===== src/rtl/code_frame_ctrl.sv =====
// Frame controller for the 2-out-of-5 code detector: deserialises 5-bit words,
// checks each, and counts legal/illegal words per frame. Optional early abort: CODE_FRAME_ABORT_EN.
module code_frame_ctrl #(
  parameter int NWORDS = 8,
  parameter int CNT_W  = 8
) (
  input  logic             i_clk,
  input  logic             i_rst_n,
  input  logic             i_start,
  input  logic             i_ser_in,
  input  logic             i_ser_valid,
  output logic [4:0]       o_word,
  output logic             o_word_valid,
  output logic             o_word_ok,
  output logic [CNT_W-1:0] o_ok_cnt,
  output logic [CNT_W-1:0] o_err_cnt,
  output logic             o_busy,
  output logic             o_done
`ifdef CODE_FRAME_ABORT_EN
  ,
  output logic             o_aborted
`endif
);

  localparam int WC_W = (NWORDS < 2) ? 1 : $clog2(NWORDS + 1);

  typedef enum logic [1:0] {S_IDLE, S_SHIFT, S_FIN} state_t;

  state_t           r_state;
  state_t           w_next;
  logic [3:0]       r_sreg;
  logic [2:0]       r_bit_cnt;
  logic [WC_W-1:0]  r_word_cnt;
  logic [4:0]       r_word;
  logic             r_word_valid;
  logic             r_word_ok;
  logic [CNT_W-1:0] r_ok_cnt;
  logic [CNT_W-1:0] r_err_cnt;
  logic             r_done;

  logic       w_accept;
  logic       w_complete;
  logic [4:0] w_word;
  logic       w_ok;
  logic       w_last;
  logic       w_abort;

  function automatic logic [CNT_W-1:0] sat_inc(input logic [CNT_W-1:0] v);
    return (&v) ? v : v + 1'b1;
  endfunction

  function automatic logic [2:0] popcnt5(input logic [4:0] v);
    return 3'(v[0]) + 3'(v[1]) + 3'(v[2]) + 3'(v[3]) + 3'(v[4]);
  endfunction

  assign w_accept   = (r_state == S_SHIFT) && i_ser_valid;
  assign w_word     = {r_sreg, i_ser_in};
  assign w_complete = w_accept && (r_bit_cnt == 3'd4);
  assign w_ok       = (popcnt5(w_word) == 3'd2);
  assign w_last     = (r_word_cnt == WC_W'(NWORDS - 1));
`ifdef CODE_FRAME_ABORT_EN
  assign w_abort    = !w_ok;
`else
  assign w_abort    = 1'b0;
`endif

  always_comb begin
    w_next = r_state;
    case (r_state)
      S_IDLE:  if (i_start) w_next = S_SHIFT;
      S_SHIFT: if (w_complete && (w_last || w_abort)) w_next = S_FIN;
      S_FIN:   w_next = S_IDLE;
      default: w_next = S_IDLE;
    endcase
  end

  always_ff @(posedge i_clk or negedge i_rst_n) begin
    if (!i_rst_n) r_state <= S_IDLE;
    else          r_state <= w_next;
  end

  // word assembly, verdict and per-frame counters
  always_ff @(posedge i_clk or negedge i_rst_n) begin
    if (!i_rst_n) begin
      r_sreg       <= '0;
      r_bit_cnt    <= '0;
      r_word_cnt   <= '0;
      r_word       <= '0;
      r_word_valid <= 1'b0;
      r_word_ok    <= 1'b0;
      r_ok_cnt     <= '0;
      r_err_cnt    <= '0;
      r_done       <= 1'b0;
    end else begin
      r_word_valid <= w_complete;
      r_done       <= (r_state == S_FIN);
      if ((r_state == S_IDLE) && i_start) begin
        r_ok_cnt   <= '0;
        r_err_cnt  <= '0;
        r_bit_cnt  <= '0;
        r_word_cnt <= '0;
      end else if (w_accept) begin
        r_sreg <= w_word[3:0];
        if (r_bit_cnt == 3'd4) begin
          r_bit_cnt  <= '0;
          r_word_cnt <= r_word_cnt + 1'b1;
          r_word     <= w_word;
          r_word_ok  <= w_ok;
          if (w_ok) r_ok_cnt  <= sat_inc(r_ok_cnt);
          else      r_err_cnt <= sat_inc(r_err_cnt);
        end else begin
          r_bit_cnt <= r_bit_cnt + 1'b1;
        end
      end
    end
  end

`ifdef CODE_FRAME_ABORT_EN
  logic r_aborted;

  // FIN reached with an illegal last word only happens through an abort
  always_ff @(posedge i_clk or negedge i_rst_n) begin
    if (!i_rst_n)                          r_aborted <= 1'b0;
    else if ((r_state == S_IDLE) && i_start) r_aborted <= 1'b0;
    else if ((r_state == S_FIN) && !r_word_ok) r_aborted <= 1'b1;
  end

  assign o_aborted = r_aborted;
`endif

  assign o_word       = r_word;
  assign o_word_valid = r_word_valid;
  assign o_word_ok    = r_word_ok;
  assign o_ok_cnt     = r_ok_cnt;
  assign o_err_cnt    = r_err_cnt;
  assign o_busy       = (r_state == S_SHIFT);
  assign o_done       = r_done;

endmodule


===== config.mk =====
export PLATFORM = ihp-sg13g2
export DESIGN_NAME = code_frame_ctrl
export DESIGN_NICKNAME = d
export VERILOG_FILES = /design/src/rtl/code_frame_ctrl.sv
export SDC_FILE = /design/constraint.sdc
export NUM_CORES = 1
export LEC_CHECK = 0
export BUFFER_PORTS_ARGS = -buffer_cell sg13g2_buf_2
export CORE_MARGIN = 35
export CORE_UTILIZATION = 35
export DETAILED_ROUTE_END_ITERATION = 10
export PLACE_DENSITY = 0.53
export SLEW_MARGIN = 5
export SYNTH_ARGS = -nofsm -noshare
export SYNTH_HDL_FRONTEND = slang
export SYNTH_SLANG_ARGS = --single-unit

===== constraint.sdc =====
create_clock -name i_clk -period 2.8 [get_ports i_clk]
set_input_delay 0.56 -clock i_clk [delete_from_list [all_inputs] [get_ports i_clk]]
set_output_delay 0.56 -clock i_clk [all_outputs]
set_load 0.01 [all_outputs]

# Word-level counts from Yosys, hierarchy flattened
# Cells that the tools add are included.
# totals
ramBits,0
out_inout_bits,25
reg_bits,37
rom_bits,0
memories,0
latchBits,0
# classes
n_lt_le_gt_ge,0
mul,0
div,0
n_eq_ne,10
muxes,19
add_sub_neg,8
shift,0
reduce_logical,16
n_bitwise,1
# ops
operator,count
two-way mux 8 bit,10
"adder 8 x 1 -> 8 bit, second input constant",2
AND reduction 8 bit,2
two-way mux 4 bit,3
two-way mux 3 bit,3
AND reduction 4 bit,2
adder 3 x 1 -> 3 bit,2
"!= test 2 bit, second input constant",3
AND reduction 2 bit,3
nonzero test 2 bit,3
"adder 4 x 1 -> 4 bit, second input constant",1
"equality test 4 x 3 -> 1 bit, second input constant",1
logical AND 1 bit,4
two-way mux 2 bit,2
"!= test 2 x 1 -> 1 bit, second input constant",2
one-hot mux 2 bit (2 select lines),1
adder 2 x 1 -> 3 bit,1
"adder 3 x 1 -> 3 bit, second input constant",1
"equality test 3 x 2 -> 1 bit, second input constant",1
"equality test 3 bit, second input constant",1
AND reduction 3 bit,1
adder 1 x 1 -> 2 bit,1
"equality test 2 x 1 -> 1 bit, second input constant",1
"equality test 2 bit, second input constant",1
other kinds (2),2

# Longest topological paths before layout
# Gate-level depths: netlist of the first run.
# logic_depth
word_depth,9
depth_mapped,7
ltp_nobuf,5

# Worst setup path before layout of the first run
# No wires, ideal clock.
# synth_path
kind,input-to-reg
startpoint,input port i_ser_valid
endpoint,"register r_err_cnt[3], in the netlist o_err_cnt[3]"
t_arrival_ps,1356
stages,7
path_slack_ps,1326
setup_time_ps,118
required_ps,2682
cell_sequence,nand3b_1 > buf_4 > nor3_2 > and2_1 > buf_8 > nand4_1 > mux2_1
# synth_via
elab_chain_cells,3
# synth_rtl
item,line_no,text
"start, declared",11,"input logic i_ser_valid,"
logical AND 1 bit,56,assign w_accept = (r_state == S_SHIFT) && i_ser_valid;
nonzero test 2 bit (no line),n/a,
AND reduction 4 bit (no line),n/a,
"end signal, assigned",110,else r_err_cnt <= sat_inc(r_err_cnt);
"end, declared",38,logic [CNT_W-1:0] r_err_cnt;
# No other way between the ends.
# A chain may end at the register's enable or synchronous reset.

# Worst setup path after layout of the first run
# layout_path
startpoint,input port i_ser_in
endpoint,"register r_ok_cnt[4], in the netlist o_ok_cnt[4]"
# layout_via
elab_chain_cells,7
# layout_rtl
item,line_no,text
"start, declared",10,"input logic i_ser_in,"
adder 1 x 1 -> 2 bit,53,return 3'(v[0]) + 3'(v[1]) + 3'(v[2]) + 3'(v[3]) + 3'(v[4]);
adder 2 x 1 -> 3 bit,53,
adder 3 x 1 -> 3 bit (2 in series),53,
equality test 3 x 2 -> 1 bit,59,assign w_ok = (popcnt5(w_word) == 3'd2);
nonzero test 2 bit (no line),n/a,
AND reduction 4 bit (no line),n/a,
"end signal, assigned",109,if (w_ok) r_ok_cnt <= sat_inc(r_ok_cnt);
"end, declared",37,logic [CNT_W-1:0] r_ok_cnt;
# No other way between the ends.

==> flow_metrics.py, run 1 <==
metrics = {
    "clock_network": {
        "cts_tree": "done",
        "numCtsBuffers": 9,
        "cts_hold_buf": 0,
        "root_buffer": "buf_4",
        "htree_levels": 3,
        "clk_pin_slew_ns": 0.04,
        "clock_path_buffers": 2,
        "post_cts_resized": 0,
        "clk_latency_ns": 0.23,
        "clock_sinks": 37,
        "postCtsSetupBuffers": 0,
    },
    "synth": {
        "ys_seq_area_share_pct": 53.59,
        "ys_types": 27,
        "synth-seq-cells": 37,
        "synth_area_per_cell_sq_um": 18.58,
        "synth_fp_nets": 187,
        "ys_warn_count": 1,
        "netlist_area_sq_mm": 0.003382,
        "ys.flop_type": "dfrbpq_1",
        "syn-instance-count": 182,
    },
    "die": {
        "fp-row-count": 25,
        "fp.dieW_um": 168.3,
        "coreArea_sq_mm": 0.009253,
        "die_h_um": 168.3,
        "dieArea_sq_mm": 0.02832,
        "io_pins": 30,
        "initial_core_util_pct": 36.55,
        "nWellTaps": 0,
    },
    "setup_path": {
        "cp_max_fo": 7,
        "critPathLaunchType": "input pin",
        "end_kind": "register",
        "cp_common_cell": "buf_1",
        "crit_type": "input pin to register",
        "cp_slowest_cell": "a221oi_1",
        "cp_cell_sequence": "buf_2, mux2_1, a221oi_1, buf_1, buf_1, or3_1, a21oi_1",
        "critPathTopFamily": "buffers and inverters",
        "max_stage_delay_ns": 0.33,
        "cp.required_ns": 2.91,
        "crit_buf_inv": 3,
        "worstPathArrival_ns": 1.71,
    },
    "drt": {
        "wl_um": 6350,
        "drt_iter0_markers": 80,
        "drc_errors": 0,
        "num_vias": 1408,
        "avgRoutedWirePerCell_um": 27.61,
        "ant_nets": 0,
        "vias_per_cell": 6.122,
        "first_pass_iters": 4,
    },
    "placed_design": {
        "dpl.hpwl_um": 4827,
        "gp_congestion": 0.5003,
        "port_buffers": 29,
        "dpl_cell_area_sq_mm": 0.003634,
    },
    "layout": {
        "final_cell_mix": "dfrbpq_1 (37), buf_2 (29), nor2_1 (18), mux2_1 (18), buf_1 (16)",
        "layout_commonest_cell": "dfrbpq_1",
        "area_growth_pct": 11.80,
        "diodes": 0,
        "final_nets": 234,
        "final_cell_area_sq_mm": 0.003781,
        "fin_util_pct": 40.86,
        "drive_above_1_share_pct": 16.96,
    },
    "global_route": {
        "antenna_found_initial": 0,
        "gr-usage-metal3_pct": 5.305,
        "grt_pass1_wl_um": 9828,
        "grtUsagemetal4_pct": 0,
        "grt_max_degree": 9,
        "use_metal2_pct": 7.682,
        "grt_usage_pct": 3.187,
        "grt_pass1_vias": 1457,
        "grt-busiest-layer": "Metal2",
        "grt-ovfl-total": 0,
    },
    "timing": {
        "slew_headroom_pct": 86.06,
        "setup_tns_ns": 0,
        "skew_ns": 0.005297,
        "report.final.setup_viol": 0,
        "final-hold-violation-count": 0,
        "fmax_mhz": 626.0,
        "timing_worst_slew_pin_value_ns": 0.3496,
        "post-route-min-period_ns": 1.597,
        "rsz0062_at_grt": "no",
        "drv_fanout": 0,
        "finalCritPeriodShare_pct": 57.05,
        "drv_slew": 0,
    },
    "pwr": {
        "power.total_uw": 1436,
        "powerDensity_mw_per_mm2": 379.8,
        "vdd_drop_max_v": 0.002300,
        "power_leakage_uw": 0.3561,
    },
    "min_path": {
        "hold_path.class": "register to register",
    },
    "job": {
        "drv_cap": 0,
    },
    "run_status": {
        "outcome": "finished, final reports clean",
    },
}
[kinds of logic (layout without fill, tap and decap cells)]
family,after synthesis,count (layout),synth area share [%]
DFF,37,37,53.59
and+or+nand+nor,79,79,21.51
xor gates and xnor gates,8,8,3.433
muxes,18,18,9.657
buffers and inverters,17,65,5.043
AOI/OAI and AO/OA,23,23,6.760
[synthesized netlist by cell type (all sizes together), types with 2 or more instances]
master  count  area share [%]
dfrbpq     37              54
mux2       18             9.7
nor2       18             3.9
nand4      14             4.5
nand2      11             2.4
and2       10             2.7
nand3      10             2.7
o21ai      10             2.7
buf         9             3.8
a21oi       8             2.1
inv         8             1.3
xor2        7             3.0
a21o        4             1.5
or3         4             1.5
nor2b       3            0.80
and4        2            0.86
nand2b      2            0.54
nor3        2            0.75
[state kept, by name (all words and copies together), names as in the netlist]
signal        cells
o_done            1
o_ok_cnt          8
r_bit_cnt         3
r_state           2
o_word_valid      1
o_err_cnt         8
r_word_cnt        4
r_sreg            4
o_word_ok         1
o_word            5
[report_power, final]
group | total, uW | switching (uW) | internal (uW)
clock | 244 | 123 | 121
combinational | 268 | 142 | 126
sequential | 923 | 59.8 | 864
total | 1440 | 325 | 1110
[path summary, 6_finish.rpt]
kind / slack, ns / to / from / depth (start not counted)
worst max-delay path: 1.20 / o_ok_cnt[4]$_DFFE_PN0P_ / i_ser_in / 7
worst min-delay path: 0.27 / o_done$_DFF_PN0_ / r_state[0]$_DFFE_PN0P_ / 1
worst max register to register: 1.28 / o_ok_cnt[4]$_DFFE_PN0P_ / r_sreg[0]$_DFFE_PN0P_ / 7
worst min register to register: 0.27 / o_done$_DFF_PN0_ / r_state[0]$_DFFE_PN0P_ / 1
max in group asynchronous: 1.79 / o_word[2]$_DFFE_PN0P_ / i_rst_n / 3
min in group asynchronous: 0.55 / o_word_ok$_DFFE_PN0P_ / i_rst_n / 1
[area by class of cell]
cell class,count,area (sq um)
clock inverter,3,16.33
multi-input combinational,128,1399
timing repair buffer,45,379.2
sequential,37,1813
fill,579,5472
inverter,8,43.55
clock buffer,9,130.6
[routing by layer]
metal,share of wire (%),routed length [um]
Metal3,47,3005
Metal4,1.4,88
Metal2,51,3255
Metal5,0,0
[worst reg2reg max path, stage delays in order (launching register included)]
cell	delay, ns
dfrbpq_1	0.24
xor2_1	0.14
mux2_1	0.13
a221oi_1	0.33
buf_1	0.22
buf_1	0.17
or3_1	0.12
a21oi_1	0.06
[stage by stage]
step,worst slack [ns],instances,hold WS (ns)
detailed placement,0.9600,218,0.2610
finish,1.203,230,0.2701
global route,1.113,230,0.2923
CTS,1.220,230,0.2735
floorplan,1.326,182,0.2495
global placement,1.037,218,0.2599
Note: power is estimated with default switching activity, not from simulation.
==> run 2, diff against run 1 <==
clock period = 1.5 ns   (was 2.8 ns; I/O delays follow)
==> run 2 against run 1 <==
  * Sequential power is 87% higher
  * Setup slack lost 1.0 ns
  * Critical path depth rose by 1
  * Non-clock buffer count up 8
  * Largest cell class unchanged
  * Largest power group unchanged
  * Highest routed layer unchanged
==> flow_metrics.py, run 2 (same netlist as run 1, synthesis figures left out) <==
metrics = {
    "run_status": {
        "outcome": "finished, final reports clean",
    },
    "placed_design": {
        "dp.cells": 226,
        "dpl.hpwl_um": 4767,
        "port_buffers": 29,
        "gp_congestion": 0.5007,
    },
    "clock_network": {
        "clock_path_buffers": 2,
        "post_cts_resized": 0,
        "root_buffer": "buf_4",
        "clk_latency_ns": 0.22,
        "postCtsSetupBuffers": 0,
        "numCtsBuffers": 9,
        "cts_hold_buf": 0,
        "htree_levels": 3,
        "clk_pin_slew_ns": 0.04,
        "clock_sinks": 37,
        "cts_tree": "done",
    },
    "die": {
        "nWellTaps": 0,
        "fp-row-count": 25,
        "initial_core_util_pct": 36.55,
        "io_pins": 30,
        "fp.dieW_um": 168.3,
        "coreArea_sq_mm": 0.009253,
        "dieArea_sq_mm": 0.02832,
        "die_h_um": 168.3,
    },
    "timing": {
        "report.final.setup_viol": 0,
        "rsz0062_at_grt": "no",
        "fmax_mhz": 761.9,
        "setup_tns_ns": 0,
        "drv_slew": 0,
        "timing_worst_slew_pin_value_ns": 0.2349,
        "post-route-min-period_ns": 1.313,
        "slew_headroom_pct": 90.63,
        "skew_ns": 0.004895,
        "drv_fanout": 0,
        "final-hold-violation-count": 0,
        "finalCritPeriodShare_pct": 87.50,
    },
    "min_path": {
        "hold_path.class": "input pin to register",
    },
    "drt": {
        "wl_um": 6172,
        "drt_iter0_markers": 55,
        "vias_per_cell": 5.882,
        "avgRoutedWirePerCell_um": 25.93,
        "drc_errors": 0,
        "num_vias": 1400,
        "first_pass_iters": 4,
        "ant_nets": 0,
    },
    "pwr": {
        "pwr-share-clk_pct": 16.3,
        "combPwrFrac_pct": 20.4,
        "vdd_drop_max_v": 0.005063,
        "p_sw_uw": 604.4,
        "pwr-share-seq_pct": 63.3,
        "sw_frac_of_total_pct": 22.15,
        "power_leakage_uw": 0.3554,
        "powerDensity_mw_per_mm2": 703.0,
        "intPower_uw": 2124,
    },
    "global_route": {
        "grt-ovfl-total": 0,
        "grt_usage_pct": 3.037,
        "antenna_found_initial": 0,
        "grt_max_degree": 9,
        "grt_pass1_wl_um": 9475,
        "grt_pass1_vias": 1475,
    },
    "layout": {
        "area_growth_pct": 14.75,
        "fill_cells": 560,
        "diodes": 0,
        "drive_above_1_share_pct": 19.33,
        "final_nets": 242,
        "final_cell_mix": "dfrbpq_1 (37), buf_2 (34), nor2_1 (18), mux2_1 (18), buf_1 (17)",
        "stdcell_count": 238,
        "layout_commonest_cell": "dfrbpq_1",
    },
    "job": {
        "drv_cap": 0,
    },
    "setup_path": {
        "critPathLaunchType": "register",
        "cp.required_ns": 1.60,
        "crit_type": "register to register",
        "worstPathArrival_ns": 1.41,
        "cp_max_fo": 8,
        "end_kind": "register",
    },
}
==> run 2: metrics by stage <==
stage / util [%] / hold slack (ns) / setup slack, ns / power (uW) / instance area, sq um
floorplan: - / 0.2495 / 0.2861 / 2092 / 3382
global placement: 40.35 / 0.2650 / 0.1136 / 2304 / 3734
detailed placement: 40.35 / 0.2635 / 0.1297 / 2310 / 3734
CTS: 41.94 / 0.2594 / 0.1817 / 2760 / 3881
global route: 41.94 / 0.2513 / 0.1016 / 2865 / 3881
finish: 41.94 / 0.2730 / 0.1875 / 2728 / 3881
==> run 2: per-layer routing <==
metal   vias to the layer above  wire length (um)  share of wire [%]  global-route usage [%]
Metal1                      776                 -                  -                       -
Metal2                      620              3170                 51                   6.770
Metal3                        4              2989                 48                   5.488
Metal4                        0                13               0.21                       0
Metal5                        -                 0                  0                       0
==> run 2: worst max-delay path, stage by stage (launching register included) <==
cell and delay [ns]:
dfrbpq_1 0.24, xor2_1 0.14, mux2_1 0.13, a221oi_1 0.15, buf_2 0.17, buf_8 0.11
buf_2 0.11, o21ai_1 0.08, a21oi_1 0.06
==> run 2: area by class of cell <==
| type | count | area, sq um | share of cell area, % |
|---|---|---|---|
| clock buffer | 9 | 130.6 | 3.366 |
| clock inverter | 3 | 16.33 | 0.4208 |
| inverter | 8 | 43.55 | 1.122 |
| multi-input combinational | 128 | 1399 | 36.04 |
| sequential | 37 | 1813 | 46.70 |
| timing repair buffer | 53 | 479.0 | 12.34 |
==> run 2: path summary, 6_finish.rpt <==
path	startpoint	to	slack (ns)	depth (start not counted)
max reg2reg	r_sreg[0]$_DFFE_PN0P_	o_ok_cnt[4]$_DFFE_PN0P_	0.19	8
max in group asynchronous	i_rst_n	o_word_valid$_DFF_PN0_	0.84	3
min	i_ser_valid	r_bit_cnt[0]$_DFFE_PN0P_	0.27	3
min in group asynchronous	i_rst_n	o_err_cnt[3]$_DFFE_PN0P_	0.32	1
min reg2reg	r_state[0]$_DFFE_PN0P_	o_done$_DFF_PN0_	0.28	1
max	r_sreg[0]$_DFFE_PN0P_	o_ok_cnt[4]$_DFFE_PN0P_	0.19	8
==> run 2: power groups by stage <==
stage | clock network, uW | registers (uW) | logic (uW)
2_1_floorplan | 0 | 1740 | 353
3_3_place_gp | 0 | 1740 | 563
3_5_place_dp | 0 | 1740 | 566
4_1_cts | 460 | 1730 | 572
5_1_grt | 505 | 1740 | 616
6_report | 445 | 1730 | 557
==> run 3, diff against run 2 <==
ABC_AREA = 1   (was not set)
MAX_ROUTING_LAYER = Metal4   (was not set)
SLEW_MARGIN = not set   (was 5)
==> run 3 against run 2 <==
  * Clock power grew 1%
  * Sequential power is essentially flat
  * Clock skew is essentially flat
  * Critical path depth grew 3
  * Critical path type unchanged
  * Non-clock buffer count shrank 8
  * Area after synthesis shrank 2.1%
  * Power shrank 2.7%
  * Sequential share of layout area grew 0.75 points
==> flow_metrics.py, run 3 <==
metrics = {
    "run_status": {
        "outcome": "finished, final reports clean",
    },
    "clock_network": {
        "clock_path_buffers": 2,
        "htree_levels": 3,
        "clk_latency_ns": 0.23,
        "clock_sinks": 37,
        "numCtsBuffers": 9,
        "cts_tree": "done",
        "cts_hold_buf": 0,
        "post_cts_resized": 0,
        "root_buffer": "buf_4",
        "postCtsSetupBuffers": 0,
        "clk_pin_slew_ns": 0.04,
    },
    "synth": {
        "yosys.area_share.xor_xnor_pct": 3.509,
        "synthTopCellsByCount": "nand2_1 (53), dfrbpq_1 (37), nand3_1 (26), inv_1 (17), o21ai_1 (13)",
        "yosysMostFrequentCell": "nand2_1",
        "netlist_area_sq_mm": 0.003309,
        "ys.flop_type": "dfrbpq_1",
        "synthSimpleGateAreaFrac_pct": 29.11,
        "syn-instance-count": 210,
        "synth_fp_nets": 215,
        "synth.top_cells.by_area": "dfrbpq_1 (55%), nand2_1 (12%), nand3_1 (7.1%), o21ai_1 (3.6%), inv_1 (2.8%)",
        "ys_types": 22,
        "synth_top_area_cell": "dfrbpq_1",
        "synth-compound-area-share_pct": 7.949,
        "synth-seq-cells": 37,
        "synth_area_per_cell_sq_um": 15.76,
        "ys_warn_count": 1,
        "synth_comb_area_leader": "simple AND/OR/NAND/NOR gates",
        "ys_seq_area_share_pct": 54.77,
        "synth_mux_area_share_pct": 0,
        "yosys.area.top_type_share_pct": 54.77,
    },
    "drt": {
        "first_pass_iters": 4,
        "metal2Wirelength_um": 3249,
        "drc_errors": 0,
        "drt_iter0_markers": 46,
        "ant_nets": 0,
        "avgRoutedWirePerCell_um": 22.65,
        "wl_metal4_um": 43,
        "vias_per_cell": 5.508,
        "num_vias": 1454,
        "dr_wl_metal3_um": 2687,
        "wl_um": 5980,
    },
    "placed_design": {
        "port_buffers": 29,
        "pre_cts_ws_ns": 0.05431,
        "gp_congestion": 0.6034,
        "dpl.hpwl_um": 4684,
    },
    "global_route": {
        "grt_pass1_vias": 1447,
        "grt_max_degree": 9,
        "grt-ovfl-total": 0,
        "grt_pass1_wl_um": 9388,
        "antenna_found_initial": 0,
        "grt_usage_pct": 4.155,
    },
    "die": {
        "die_h_um": 167.2,
        "initial_core_util_pct": 37.62,
        "dieArea_sq_mm": 0.02797,
        "io_pins": 30,
        "coreArea_sq_mm": 0.008796,
        "fp.dieW_um": 167.2,
        "fp-row-count": 24,
        "nWellTaps": 0,
    },
    "timing": {
        "final-hold-violation-count": 0,
        "finalCritPeriodShare_pct": 85.17,
        "slew_headroom_pct": 91.63,
        "layout_setup_ws_ns": 0.2225,
        "rsz0062_at_grt": "no",
        "post-route-min-period_ns": 1.278,
        "report.final.setup_viol": 0,
        "setup_tns_ns": 0,
        "skew_ns": 0.004732,
        "fmax_mhz": 782.8,
        "drv_fanout": 0,
        "timing_worst_slew_pin_value_ns": 0.2099,
        "drv_slew": 0,
    },
    "setup_path": {
        "end_kind": "register",
        "critPathTopFamily": "simple AND/OR/NAND/NOR gates",
        "critPathLaunchType": "register",
        "cp_slowest_cell": "dfrbpq_1",
        "crit_type": "register to register",
        "cp.required_ns": 1.61,
        "crit_buf_inv": 2,
        "worstPathArrival_ns": 1.39,
        "cp_max_fo": 7,
        "cp_common_cell": "nand2_1",
        "max_stage_delay_ns": 0.20,
        "cp_cell_sequence": "inv_1, nand2_1, a21oi_1, nor2b_1, nor2_1, nand2_1, nand2_1, nand2_2, buf_1, nand3_1, nand2_1",
    },
    "pwr": {
        "powerDensity_mw_per_mm2": 695.4,
        "power.total_uw": 2656,
        "vdd_drop_max_v": 0.004880,
        "power_leakage_uw": 0.3282,
    },
    "layout": {
        "fin_util_pct": 43.42,
        "final_nets": 268,
        "area_growth_pct": 15.41,
        "drive_above_1_share_pct": 23.11,
        "fill_cells": 538,
        "layout_commonest_cell": "nand2_1",
        "diodes": 0,
        "final_cell_mix": "nand2_1 (53), dfrbpq_1 (37), buf_2 (32)",
    },
    "min_path": {
        "hold_path.class": "register to register",
    },
    "job": {
        "drv_cap": 0,
    },
}
==> run 3: cell types whose count changed after synthesis, moves of 4 or more <==
| cell | change |
|---|---|
| nand2_1 | +42 |
| nor2b_2 | +5 |
| nand4_1 | -9 |
| inv_1 | +9 |
| or3_1 | -4 |
| nand2_2 | +6 |
| inv_2 | +4 |
| and2_1 | -10 |
| mux2_1 | -18 |
| nor2_1 | -9 |
| nand3_1 | +16 |
==> run 3: logic make-up after synthesis <==
logic type | count (synthesis)
compound gates | 26
xor+xnor | 8
buf+inv | 25
flops | 37
simple gates | 114
==> run 3: path summary, 6_finish.rpt <==
check                                             from                   endpoint  slack, ns  cells after the start
min in group asynchronous                      i_rst_n  r_word_cnt[3]$_DFFE_PN0P_       0.27                      1
worst min-delay path            r_state[0]$_DFFE_PN0P_           o_done$_DFF_PN0_       0.26                      1
worst min register to register  r_state[0]$_DFFE_PN0P_           o_done$_DFF_PN0_       0.26                      1
worst max register to register   r_sreg[0]$_DFFE_PN0P_    o_ok_cnt[5]$_DFFE_PN0P_       0.22                     11
worst max-delay path             r_sreg[0]$_DFFE_PN0P_    o_ok_cnt[5]$_DFFE_PN0P_       0.22                     11
max in group asynchronous                      i_rst_n   o_err_cnt[4]$_DFFE_PN0P_       0.84                      3
==> run 3: where the power goes <==
group / switching [uW] / total, uW / internal (uW)
Clock: 224 / 450 / 225
Combinational: 291 / 495 / 204
Sequential: 88.0 / 1710 / 1620
==> run 3: layout make-up <==
| class | count | area, sq um | share of cell area, % |
|---|---|---|---|
| clock inverter | 3 | 16.33 | 0.4276 |
| timing repair buffer | 45 | 384.7 | 10.07 |
| inverter | 22 | 132.5 | 3.468 |
| sequential | 37 | 1813 | 47.46 |
| multi-input combinational | 148 | 1343 | 35.15 |
| clock buffer | 9 | 130.6 | 3.420 |
==> run 3: metrics by stage <==
stage                     area [sq um]  hold slack, ns  cells
final                             3819          0.2580    264
after global placement            3672          0.2482    252
after detailed placement          3672          0.2473    252
after global routing              3819          0.2560    264
after CTS                         3819          0.2584    264
after floorplan                   3309          0.2431    210
==> run 3: per-layer routing <==
metal   GRT usage (%)  part of all wire [%]  up-vias
Metal1              -                     -      821
Metal4              0                  0.72        0
Metal5              -                     0        -
Metal2          7.615                    54      621
Metal3          4.705                    45       12
